<file path="config.mk">
export PLATFORM = ihp-sg13g2
export DESIGN_NAME = itoh_tsujii_datapath
export DESIGN_NICKNAME = d
export VERILOG_FILES = /design/src/rtl/gf7_pkg.sv /design/src/rtl/gf7_mult.sv /design/src/rtl/itoh_tsujii_datapath.sv
export SDC_FILE = /design/constraint.sdc
export NUM_CORES = 1
export LEC_CHECK = 0
export BUFFER_PORTS_ARGS = -buffer_cell sg13g2_buf_2
export CAP_MARGIN = 30
export CORE_MARGIN = 20
export CORE_UTILIZATION = 45
export DETAILED_ROUTE_END_ITERATION = 7
export GPL_TIMING_DRIVEN = 0
export PLACE_DENSITY = 0.66
export SLEW_MARGIN = 5
export SYNTH_ARGS = -nofsm -noshare
export SYNTH_HDL_FRONTEND = slang
export SYNTH_SLANG_ARGS = --single-unit
</file>
<file path="constraint.sdc">
create_clock -name CLK -period 1.9 [get_ports CLK]
set_input_delay 0.19 -clock CLK [delete_from_list [all_inputs] [get_ports CLK]]
set_output_delay 0.19 -clock CLK [all_outputs]
set_load 0.01 [all_outputs]
</file>
<file path="src/rtl/gf7_pkg.sv">
// Shared GF(2^7) definitions for the Itoh-Tsujii inversion datapath:
// field constants, operand-select encodings, state encoding and the
// squaring / multiplication helpers (field polynomial x^7 + x + 1).
package gf7_pkg;

  localparam int          M         = 7;
  localparam logic [M-1:0] POLY     = 7'b0000011;
  localparam logic [2:0]  NUM_STEPS = 3'd5;
  localparam logic [2:0]  STEP_SAT  = 3'd7;

  typedef logic [M-1:0] gf7_t;

  // Operand A sources.
  typedef enum logic [1:0] {
    MUX1_A_IN = 2'b00,
    MUX1_BANK = 2'b01,
    MUX1_ACC  = 2'b10,
    MUX1_ZERO = 2'b11
  } mux1_sel_e;

  // Operand B sources.
  typedef enum logic [1:0] {
    MUX2_A_IN    = 2'b00,
    MUX2_CASCADE = 2'b01,
    MUX2_ACC     = 2'b10,
    MUX2_BANK    = 2'b11
  } mux2_sel_e;

  typedef enum logic [1:0] {
    ST_IDLE = 2'd0,
    ST_RUN  = 2'd1,
    ST_DONE = 2'd2
  } state_e;

  // Fold a 13-bit carry-less product back into 7 bits. Top bits are
  // cleared from the highest down, so bits re-introduced by x^7 = x + 1
  // land below the current position and get folded later if needed.
  function automatic gf7_t gf7_reduce(input logic [2*M-2:0] p);
    logic [2*M-2:0] r;
    r = p;
    for (int i = 2*M-2; i >= M; i--) begin
      if (r[i]) begin
        r[i] = 1'b0;
        r    = r ^ ({{(M-1){1'b0}}, POLY} << (i-M));
      end
    end
    return r[M-1:0];
  endfunction

  // Squaring is linear over GF(2): spread bits to even positions, then
  // reduce. Synthesises to a fixed XOR map.
  function automatic gf7_t gf7_sq(input gf7_t a);
    logic [2*M-2:0] s;
    s = '0;
    for (int i = 0; i < M; i++) s[2*i] = a[i];
    return gf7_reduce(s);
  endfunction

  // Full field multiply: carry-less product followed by reduction.
  function automatic gf7_t gf7_mul(input gf7_t a, input gf7_t b);
    logic [2*M-2:0] p;
    p = '0;
    for (int i = 0; i < M; i++) begin
      if (b[i]) p = p ^ ({{(M-1){1'b0}}, a} << i);
    end
    return gf7_reduce(p);
  endfunction

endpackage

</file>
<file path="src/rtl/gf7_mult.sv">
// Combinational GF(2^M) multiplier: full MxM carry-less product followed
// by reduction with the low bits of the field polynomial.
module gf7_mult #(
  parameter int           M    = 7,
  parameter logic [M-1:0] POLY = 7'b0000011
) (
  input  logic [M-1:0] i_a,
  input  logic [M-1:0] i_b,
  output logic [M-1:0] o_p
);

  logic [2*M-2:0] w_clmul;
  logic [2*M-2:0] w_red;

  // Carry-less partial-product accumulation.
  always_comb begin
    // NOTE: every combinational output gets a default first so no path can leave it unassigned (no latch).
    w_clmul = '0;
    for (int i = 0; i < M; i++) begin
      if (i_b[i]) w_clmul = w_clmul ^ ({{(M-1){1'b0}}, i_a} << i);
    end
  end

  // Reduction: fold bits 2M-2..M down using x^M = POLY.
  always_comb begin
    w_red = w_clmul;
    for (int i = 2*M-2; i >= M; i--) begin
      if (w_red[i]) begin
        w_red[i] = 1'b0;
        w_red    = w_red ^ ({{(M-1){1'b0}}, POLY} << (i-M));
      end
    end
  end

  assign o_p = w_red[M-1:0];

endmodule

</file>
<file path="src/rtl/itoh_tsujii_datapath.sv">
// Itoh-Tsujii inversion datapath for GF(2^7), driven step by step by the
// addition-chain sequencer. Holds the accumulator, the 4-entry beta bank
// and the squaring cascade; latches a validated inverse when the enable
// window closes after exactly NUM_STEPS steps, otherwise flags seq_err.
module itoh_tsujii_datapath #(
  parameter int           M    = 7,
  parameter logic [M-1:0] POLY = 7'b0000011
) (
  input  logic         CLK,
  input  logic         RST_N,
  input  logic [M-1:0] a_in,
  input  logic [1:0]   n_cascade,
  input  logic [1:0]   sel_read,
  input  logic [1:0]   sel_write,
  input  logic [1:0]   sel_mux1,
  input  logic [1:0]   sel_mux2,
  input  logic         en,
  output logic [M-1:0] inv_out,
  output logic         inv_valid,
  output logic         zero_flag,
  output logic         seq_err
);

  import gf7_pkg::*;

  state_e       r_state;
  logic [2:0]   r_step_cnt;
  logic [M-1:0] r_acc;
  logic [M-1:0] r_bank [0:3];
  logic [M-1:0] r_inv_out;
  logic         r_inv_valid;
  logic         r_zero_flag;
  logic         r_seq_err;

  logic [M-1:0] w_sq1;
  logic [M-1:0] w_sq2;
  logic [M-1:0] w_sq3;
  logic [M-1:0] w_casc;
  logic [M-1:0] w_bank_rd;
  logic [M-1:0] w_op_a;
  logic [M-1:0] w_op_b;
  logic [M-1:0] w_prod;
  logic         w_step;

  // Squaring cascade: acc, acc^2, acc^4, acc^8.
  assign w_sq1 = gf7_sq(r_acc);
  assign w_sq2 = gf7_sq(w_sq1);
  assign w_sq3 = gf7_sq(w_sq2);

  // Cascade tap select by the number of squarings requested.
  always_comb begin
    w_casc = r_acc;
    case (n_cascade)
      2'd1:    w_casc = w_sq1;
      2'd2:    w_casc = w_sq2;
      2'd3:    w_casc = w_sq3;
      default: w_casc = r_acc;
    endcase
  end

  // Bank read sees pre-edge contents, so a same-cycle write returns old data.
  assign w_bank_rd = r_bank[sel_read];

  // Operand A / operand B selection.
  always_comb begin
    w_op_a = '0;
    w_op_b = '0;
    case (sel_mux1)
      MUX1_A_IN: w_op_a = a_in;
      MUX1_BANK: w_op_a = w_bank_rd;
      MUX1_ACC:  w_op_a = r_acc;
      default:   w_op_a = '0;
    endcase
    case (sel_mux2)
      MUX2_A_IN:    w_op_b = a_in;
      MUX2_CASCADE: w_op_b = w_casc;
      MUX2_ACC:     w_op_b = r_acc;
      default:      w_op_b = w_bank_rd;
    endcase
  end

  gf7_mult #(
    .M    (M),
    .POLY (POLY)
  ) u_mult (
    .i_a (w_op_a),
    .i_b (w_op_b),
    .o_p (w_prod)
  );

  // A chain step happens on any enabled edge before the terminal state.
  assign w_step = en && (r_state != ST_DONE);

  // Control FSM, accumulator, beta bank and held result registers.
  always_ff @(posedge CLK or negedge RST_N) begin
    if (!RST_N) begin
      r_state     <= ST_IDLE;
      r_step_cnt  <= '0;
      r_acc       <= '0;
      // NOTE: the bank is reset explicitly because entry 0 must read as the constant 1 from the first step.
      r_bank[0]   <= 7'h01;
      for (int i = 1; i < 4; i++) r_bank[i] <= '0;
      r_inv_out   <= '0;
      r_inv_valid <= 1'b0;
      r_zero_flag <= 1'b0;
      r_seq_err   <= 1'b0;
    end else begin
      // NOTE: non-blocking updates so the bank captures the pre-edge acc while acc takes the new product.
      if (w_step) begin
        r_acc <= w_prod;
        if (r_step_cnt != STEP_SAT) r_step_cnt <= r_step_cnt + 3'd1;
        if (sel_write != 2'd0) r_bank[sel_write] <= r_acc;
      end
      case (r_state)
        ST_IDLE: begin
          if (en) r_state <= ST_RUN;
        end
        ST_RUN: begin
          if (!en) begin
            r_state <= ST_DONE;
            if (r_step_cnt == NUM_STEPS) begin
              r_inv_out   <= r_acc;
              r_inv_valid <= 1'b1;
              r_zero_flag <= (r_acc == '0);
            end else begin
              r_seq_err   <= 1'b1;
            end
          end
        end
        ST_DONE: begin
          r_state <= ST_DONE;
        end
        default: begin
          r_state <= ST_IDLE;
        end
      endcase
    end
  end

  assign inv_out   = r_inv_out;
  assign inv_valid = r_inv_valid;
  assign zero_flag = r_zero_flag;
  assign seq_err   = r_seq_err;

endmodule
</file>
==> results of run 1 <==
area by class of cell:
class,count,area [µm²]
multi-input cells,305,3364
clock buffers,9,130.6
clock inverters,5,27.22
plain buffers,40,538.9
inverters,15,87.09
flip-flops and latches,43,2112
fillers,792,6419
repair buffers,57,493.5
repair_timing:
item / in CTS / in global routing
resized for setup: 14 / 13
pin swaps: 12 / 14
setup endpoints to repair: 7 / 7
hold buffers: 0 / 0
setup buffers: 6 / 8
hold endpoints to repair: 0 / 0
layout by cell type (no fill, tap or decap):
master	n
a21o_1	2
a21oi_1	17
a221oi_1	11
a22oi_1	13
and2_1	6
buf_1	44
buf_2	32
buf_4	17
buf_8	13
dfrbpq_1	40
dfrbpq_2	3
inv_1	17
inv_2	3
mux2_1	23
mux2_2	5
nand2_1	38
nand2_2	2
nand2b_1	15
nand2b_2	2
nand3_1	8
nand3b_1	4
nor2_1	40
nor2b_1	15
nor2b_2	3
nor3_1	5
nor3_2	1
nor4_1	2
nor4_2	1
o21ai_1	31
or2_1	2
xnor2_1	49
xor2_1	10
cells by family after synthesis:
kind of cell	share of synthesized area (%)
compound gates	12.49
buf+inv	10.83
mux	8.483
simple gates	19.58
flops	34.56
xor+xnor	14.05
registers in the layout, summed over array words and instances (netlist names):
register    flops
r_bank         21
inv_out         7
r_acc           7
r_step_cnt      3
r_state         2
inv_valid       1
seq_err         1
zero_flag       1
path summary, 6_finish.rpt:
| kind | from | end | slack [ps] | cells after the start |
|---|---|---|---|---|
| min in group asynchronous | RST_N | r_bank[2] | 350 | 2 |
| min | en | r_state[0] | 150 | 2 |
| max in group asynchronous | RST_N | r_bank[0] | 880 | 4 |
| min reg2reg | r_state[1] | r_state[0] | 270 | 1 |
| max reg2reg | r_acc[6] | r_acc[5] | -60 | 14 |
| max | r_acc[6] | r_acc[5] | -60 | 14 |
power breakdown:
| part | switching, mW | total, mW | internal (mW) |
|---|---|---|---|
| combinational | 0.970 | 1.97 | 1.00 |
| sequential | 0.120 | 1.81 | 1.69 |
| clock | 0.213 | 0.396 | 0.182 |
| total | 1.30 | 4.18 | 2.88 |
layer usage:
layer   vias up  wire length, µm  share of wire (%)
Metal1     1506                -                  -
Metal2     1335             6534                 53
Metal4        2              490                4.0
Metal3       84             5254                 43
Metal5        -               37               0.30
==> flow_summary.toml, run 1 <==
[synth]
syn-cell-area_um2 = 6096
synth_nets = 424
ys.flop_type = "dfrbpq_1"
yosysTopAreaCellShare_pct = 34.56
yosysTopAreaCell = "dfrbpq_1"
synth_area_leaders = "dfrbpq_1 35%, xnor2_1 12%, mux2_1 6.8%"
synth_area_per_cell_um2 = 15.09
ys_ff_latch = 43
yosysMostFrequentCell = "xnor2_1"
seq_area_frac_synth_pct = 34.56
yosys_warnings = 1
ys_top_cells_by_count = "49 x xnor2_1, 43 x dfrbpq_1, 40 x nor2_1, 39 x nand2_1, 31 x o21ai_1"
synth_cell_types = 30
synth_cells = 404

[final_layout]
drive_above_1_share_pct = 17.30
syn_to_final_growth_pct = 10.77
fin_util_pct = 51.27
fin_cells = 474
antenna_cells = 0
design_area_um2 = 6753
nNetsFinal = 491

[timing]
setup_tns_ps = -221.1
layout_min_cycle_time_ps = 1963
max_freq_ghz = 0.5093
drv_fanout = 0
max_slew_margin_pct = 88.54
maxSlewViolCount = 0
setup_viol = 6
whs_ps = 146.1
hold_viol_final = 0
skew_ps = 3.582
min_period_over_period_pct = 103.3
final.setup.worst_slack_ps = -63.47
tightest_slew_ps = 287.3
grt_setup_unrepaired = "true"

[global_route]
grt_usage_pct = 7.040
grt_max_degree = 9
grtUsagemetal4_pct = 0
grt_pass1_wl_um = 19390
metal2_usage_pct = 18.44
grt_pass1_vias = 2968
grt_use_metal3_pct = 10.66
grt-ovfl-total = 0
grt.busiest_layer = "Metal2"
antenna_found_initial = 0

[power]
cellPowerDensity_nw_per_um2 = 618.8
p_leak_nw = 435.5
ir_worst_vdd_uv = 14760
p_total_mw = 4.179

[critical_path]
slowest_stage = "a221oi_1"
crit_buf_inv = 4
crit_fanout = 8
critPathCaptureType = "flop"
critPathMostFrequentCell = "xnor2_1"
cp_top_family = "XOR/XNOR gates"
cpPeakStageDelay_ps = 220
worstPathCellList = "buf_8 -> xnor2_1 -> xnor2_1 -> mux2_1 -> a221oi_1 -> buf_4 -> buf_2 -> buf_1 -> nor2b_2 -> xnor2_1 -> xnor2_1 -> xnor2_1 -> xnor2_1 -> o21ai_1"
startpoint_type = "flop"
required_ps = 2000
crit_type = "reg -> reg"
arrival_ps = 2070

[place]
gp_congestion = 0.4597
portBuffers = 21
hpwlAfterDp_um = 9513
place_area_um2 = 6461
pre_cts_ws_ps = -455.3
place_inst = 449

[drt]
drc = 0
wl_per_cell_um = 25.98
viasPerCell = 6.175
routed_wirelength_um = 12320
ant_nets = 0
via_count = 2927
drtIter0Drc = 147
first_pass_iters = 4

[run_status]
violations = "setup timing"
status = "finished, violations left"

[cts]
htree_num_levels = 3
cts.path.max_buffers = 2
clock-root-buffer = "buf_4"
clock_latency_ps = 230
clock_sinks = 43
tritoncts = "built"
cts_buffers = 9
path_clk_slew_ps = 50

[floorplanning]
boundaryPins = 30
fp.coreArea_um2 = 13170
die_area_um2 = 24460
start_util_pct = 46.28
fp.dieW_um = 156.4
num_rows = 30
dieHeight_um = 156.4
taps = 0

[run]
max-cap-violations = 0

[worst_hold_path]
hold_path_class = "in -> reg"
No activity file was read; power rests on OpenSTA's default activity.
==> run 2: changes to the inputs <==
--- a/config.mk
+++ b/config.mk
@@ -12,6 +12,7 @@
 export DETAILED_ROUTE_END_ITERATION = 7
 export GPL_TIMING_DRIVEN = 0
 export PLACE_DENSITY = 0.66
+export SETUP_SLACK_MARGIN = 0.5
 export SLEW_MARGIN = 5
 export SYNTH_ARGS = -nofsm -noshare
 export SYNTH_HDL_FRONTEND = slang
==> constraint.sdc (replaced) <==
create_clock -name CLK -period 1.9 [get_ports CLK]
set_input_delay 0.19 -clock CLK [delete_from_list [all_inputs] [get_ports CLK]]
set_output_delay 0.19 -clock CLK [all_outputs]
set_load 0.05 [all_outputs]
==> flow_summary.toml, run 2 (synthesis gave the netlist of run 1 again) <==
[power]
internal-power_mw = 2.880
switching_share_pct = 32.26
switching_power_mw = 1.372
comb_power_share_pct = 48.2
p_seq_share_pct = 42.4
power.share.clock_pct = 9.3
cellPowerDensity_nw_per_um2 = 631.0
p_total_mw = 4.252
p_leak_nw = 444.3
ir_worst_vdd_uv = 9616

[worst_hold_path]
hold_depth = 2
hold_path_class = "in -> reg"

[timing]
setup_viol = 7
grt_setup_unrepaired = "true"
layout_min_cycle_time_ps = 1995
skew_ps = 6.285
maxSlewViolCount = 0
setup_tns_ps = -466.1
min_period_over_period_pct = 105.0
max_slew_margin_pct = 90.00
final.setup.worst_slack_ps = -95.00
max_freq_ghz = 0.5013
whs_ps = 133.9
tightest_slew_ps = 250.8
drv_fanout = 0
hold_viol_final = 0

[cts]
cts_buffers = 9
postCtsHoldBufs = 0
clock-root-buffer = "buf_4"
clock_sinks = 43
path_clk_slew_ps = 50
cts.path.max_buffers = 2
tritoncts = "built"
clock_latency_ps = 230
htree_num_levels = 3

[floorplanning]
boundaryPins = 30
die_area_um2 = 24460
fp.coreArea_um2 = 13170
fp.dieW_um = 156.4
taps = 0
num_rows = 30
start_util_pct = 46.28
dieHeight_um = 156.4

[place]
gp_congestion = 0.4662
place_inst = 450
place_area_um2 = 6470
pre_cts_ws_ps = -389.9
hpwlAfterDp_um = 9594
portBuffers = 21

[final_layout]
drive_above_1_share_pct = 16.38
seqCellArea_um2 = 2108
design_area_um2 = 6739
antenna_cells = 0
nNetsFinal = 487
final_cell_mix = "49 x xnor2_1, 42 x dfrbpq_1, 40 x nor2_1, 39 x nand2_1, 38 x buf_1"
fin_util_pct = 51.16
multi_input_area_um2 = 3344
nFillCells = 761
final_common_cell = "xnor2_1"
syn_to_final_growth_pct = 10.54
largest-register = "r_bank"
fin_cells = 470
largest_register_ffs = 21

[drt]
drc = 0
drt-metal2-wl_um = 6742
dr_wl_metal4_um = 358
routed_wirelength_um = 12430
drtIter0Drc = 173
via_count = 2897
ant_nets = 0
wl_per_cell_um = 26.44
first_pass_iters = 4
routed.top_layer = "Metal4"
wl_metal3_um = 5325
viasPerCell = 6.164

[global_route]
antenna_found_initial = 0
grt-ovfl-total = 0
grt_usage_pct = 7.152
grt_pass1_vias = 2958
grt_max_degree = 9
grt_pass1_wl_um = 19430

[critical_path]
required_ps = 2000
arrival_ps = 2100
slowest_stage = "mux2_1"
cpPeakStageDelay_ps = 210
worstSetupPathDepth = 13
crit_buf_inv = 3
cp_top_family = "XOR/XNOR gates"
critPathMostFrequentCell = "xnor2_1"
r2r_cells = 13
startpoint_type = "flop"
crit_fanout = 7
worstPathCellList = "buf_16 -> buf_16 -> xnor2_1 -> xnor2_1 -> mux2_1 -> a221oi_1 -> buf_4 -> nor2b_2 -> xnor2_1 -> xnor2_1 -> xnor2_1 -> xor2_1 -> o21ai_1"
critPathCaptureType = "flop"
crit_type = "reg -> reg"

[run]
max-cap-violations = 0

[run_status]
status = "finished, violations left"
violations = "setup timing"
==> run 2: changes by cell type in the layout (fill, tap and decap cells not counted), sizes merged <==
| cell | change |
|---|---|
| buf | -4 |
==> run 2: final cells by class <==
type                            instances  area share [%]
Buffer                                 41           8.562
Clock buffer                            9           1.939
Clock inverter                          5          0.4039
Inverter                               15           1.265
Multi-Input combinational cell        305           49.62
Sequential cell                        43           31.29
Timing Repair Buffer                   52           6.920
==> run 2: layer usage <==
| metal | vias up | global-route usage [%] |
|---|---|---|
| Metal4 | 0 | 0 |
| Metal2 | 1335 | 18.69 |
| Metal5 | - | 0 |
| Metal1 | 1495 | - |
| Metal3 | 67 | 10.86 |
==> run 2: power groups by stage <==
stage	logic (mW)	registers [mW]	clock network (mW)
floorplan	1.46	1.88	0
global placement	1.88	1.81	0
detailed placement	1.96	1.82	0
CTS	2.03	1.81	0.405
global route	2.23	1.83	0.449
finish	2.05	1.80	0.396
==> run 2: path summary, 6_finish.rpt <==
kind	from	endpoint	slack, ps
max	r_acc[2]	r_acc[0]	-100
min	en	r_state[0]	130
max reg2reg	r_acc[2]	r_acc[0]	-100
min reg2reg	r_state[1]	r_state[0]	270
max in group asynchronous	RST_N	r_bank[14]	1020
min in group asynchronous	RST_N	r_bank[6]	300
==> run 2: what timing repair did <==
item | 4_1_cts | 5_1_grt
setup buffers | 4 | 2
gates cloned | 0 | 0
pin swaps | 9 | 5
resized for setup | 7 | 7
setup endpoints to repair | 7 | 18
==> run 3: changes to the inputs <==
--- a/config.mk
+++ b/config.mk
@@ -12,6 +12,7 @@
 export DETAILED_ROUTE_END_ITERATION = 7
 export GPL_TIMING_DRIVEN = 0
 export PLACE_DENSITY = 0.66
+export REMOVE_ABC_BUFFERS = 1
 export SETUP_SLACK_MARGIN = 0.5
 export SLEW_MARGIN = 5
 export SYNTH_ARGS = -nofsm -noshare
==> flow_summary.toml, run 3 (synthesis gave the netlist of run 1 again) <==
[timing]
maxSlewViolCount = 0
layout_min_cycle_time_ps = 1887
min_period_over_period_pct = 99.30
whs_ps = 142.8
max_slew_margin_pct = 86.62
setup_tns_ps = 0
skew_ps = 4.049
hold_viol_final = 0
grt_setup_unrepaired = "true"
max_freq_ghz = 0.5300
tightest_slew_ps = 335.5
drv_fanout = 0
setup_viol = 0

[floorplanning]
num_rows = 30
die_area_um2 = 24460
dieHeight_um = 156.4
boundaryPins = 30
fp.dieW_um = 156.4
taps = 0
fp.coreArea_um2 = 13170
start_util_pct = 46.28

[global_route]
antenna_found_initial = 0
grt_usage_pct = 6.644
grt_pass1_vias = 2894
grt-ovfl-total = 0
grt_pass1_wl_um = 18520
grt_max_degree = 9

[final_layout]
syn_to_final_growth_pct = 9.167
antenna_cells = 0
nNetsFinal = 489
drive_above_1_share_pct = 17.37
final_common_cell = "xnor2_1"
fin_cells = 472
largest_register_ffs = 21
largest-register = "r_bank"
final_cell_mix = "49 x xnor2_1, 42 x buf_1, 40 x nor2_1, 40 x buf_2"

[cts]
clock_latency_ps = 230
htree_num_levels = 3
clock_sinks = 43
tritoncts = "built"
clock-root-buffer = "buf_4"
postCtsHoldBufs = 0
cts.path.max_buffers = 2
path_clk_slew_ps = 40
cts_buffers = 9

[power]
internal-power_mw = 2.870
ir_worst_vdd_uv = 6353
p_seq_share_pct = 43.6
comb_power_share_pct = 47.4
cellPowerDensity_nw_per_um2 = 633.2
p_total_mw = 4.214
power.share.clock_pct = 9.0
switching_power_mw = 1.343
switching_share_pct = 31.87
p_leak_nw = 437.4

[critical_path]
required_ps = 2010
critPathCaptureType = "flop"
crit_fanout = 8
slowest_stage = "dfrbpq_2"
crit_type = "reg -> reg"
worstPathCellList = "buf_8 -> xor2_1 -> mux2_2 -> a221oi_1 -> a221oi_1 -> buf_2 -> buf_2 -> nand2_2 -> xor2_1 -> xnor2_1 -> xnor2_1 -> xnor2_1 -> o21ai_1"
cpPeakStageDelay_ps = 200
startpoint_type = "flop"
critPathMostFrequentCell = "xnor2_1"
arrival_ps = 2000

[drt]
via_count = 2924
routed_wirelength_um = 11890
drc = 0
viasPerCell = 6.195
first_pass_iters = 4
wl_per_cell_um = 25.20
ant_nets = 0
drtIter0Drc = 152

[place]
portBuffers = 29
hpwlAfterDp_um = 8974
gp_congestion = 0.5042
place_inst = 428

[run]
max-cap-violations = 0

[worst_hold_path]
hold_path_class = "in -> reg"

[run_status]
status = "finished, final reports clean"
run 3: changes by cell type in the layout (fill, tap and decap cells not counted), moves of 2 or more:
cell      change
buf_8         -6
buf_1         +4
dfrbpq_1      -4
dfrbpq_2      +4
buf_2         +3
buf_4         +2
nor2b_1       -2
nor2b_2       +2
run 3: metrics by stage:
stage                     area [µm²]  worst slack, ps  utilization, %
after global routing            6655           -123.4           50.52
after global placement          5782           -476.0           43.90
after floorplan                 5519           -28.35               -
after CTS                       6588            5.003           50.01
final                           6655            13.33           50.52
after detailed placement        6044           -673.6           45.88
run 3: final timing paths:
| check | start | endpoint | slack [ps] | cells past startpoint |
|---|---|---|---|---|
| max in group asynchronous | RST_N | r_acc[1] | 920 | 5 |
| min in group asynchronous | RST_N | r_bank[2] | 300 | 2 |
| worst min register to register | r_state[1] | r_state[0] | 270 | 1 |
| worst min-delay path | en | r_state[0] | 140 | 2 |
| worst max register to register | r_acc[6] | r_acc[4] | 10 | 13 |
| worst max-delay path | r_acc[6] | r_acc[4] | 10 | 13 |
run 3: cell type report:
class | instances | area (µm²)
inverter | 15 | 85.28
clock buffer | 9 | 130.6
timing repair buffer | 95 | 941.7
fill | 794 | 6517
sequential | 43 | 2116
clock inverter | 5 | 27.22
multi-input combinational | 305 | 3355
run 3: routing by layer:
| layer | track usage [%] | routed length (µm) | vias to the layer above |
|---|---|---|---|
| Metal3 | 10.66 | 5299 | 70 |
| Metal1 | - | - | 1504 |
| Metal2 | 16.56 | 6112 | 1350 |
| Metal4 | 0.05698 | 481 | 0 |
| Metal5 | 0 | 0 | - |
run 3: power groups by stage:
stage,Clock (mW),Combinational (mW),Sequential [mW]
final,0.381,2.00,1.84
after global routing,0.423,2.15,1.86
after CTS,0.388,1.96,1.83
after detailed placement,0,1.71,1.84
after global placement,0,1.52,1.94
after floorplan,0,1.16,1.95
run 3: critical path: cells and delay by family, from the launching register on:
kind | cells | cell delay [ps]
xor+xnor | 5 | 640
buf+inv | 3 | 330
flops | 1 | 200
simple gates | 1 | 30
mux | 1 | 200
compound gates | 3 | 360
run 3: timing repair:
action	4_1_cts	5_1_grt
setup buffers	24	6
pin swaps	22	10
setup endpoints to repair	7	7
cloned	0	0
resized for setup	30	6
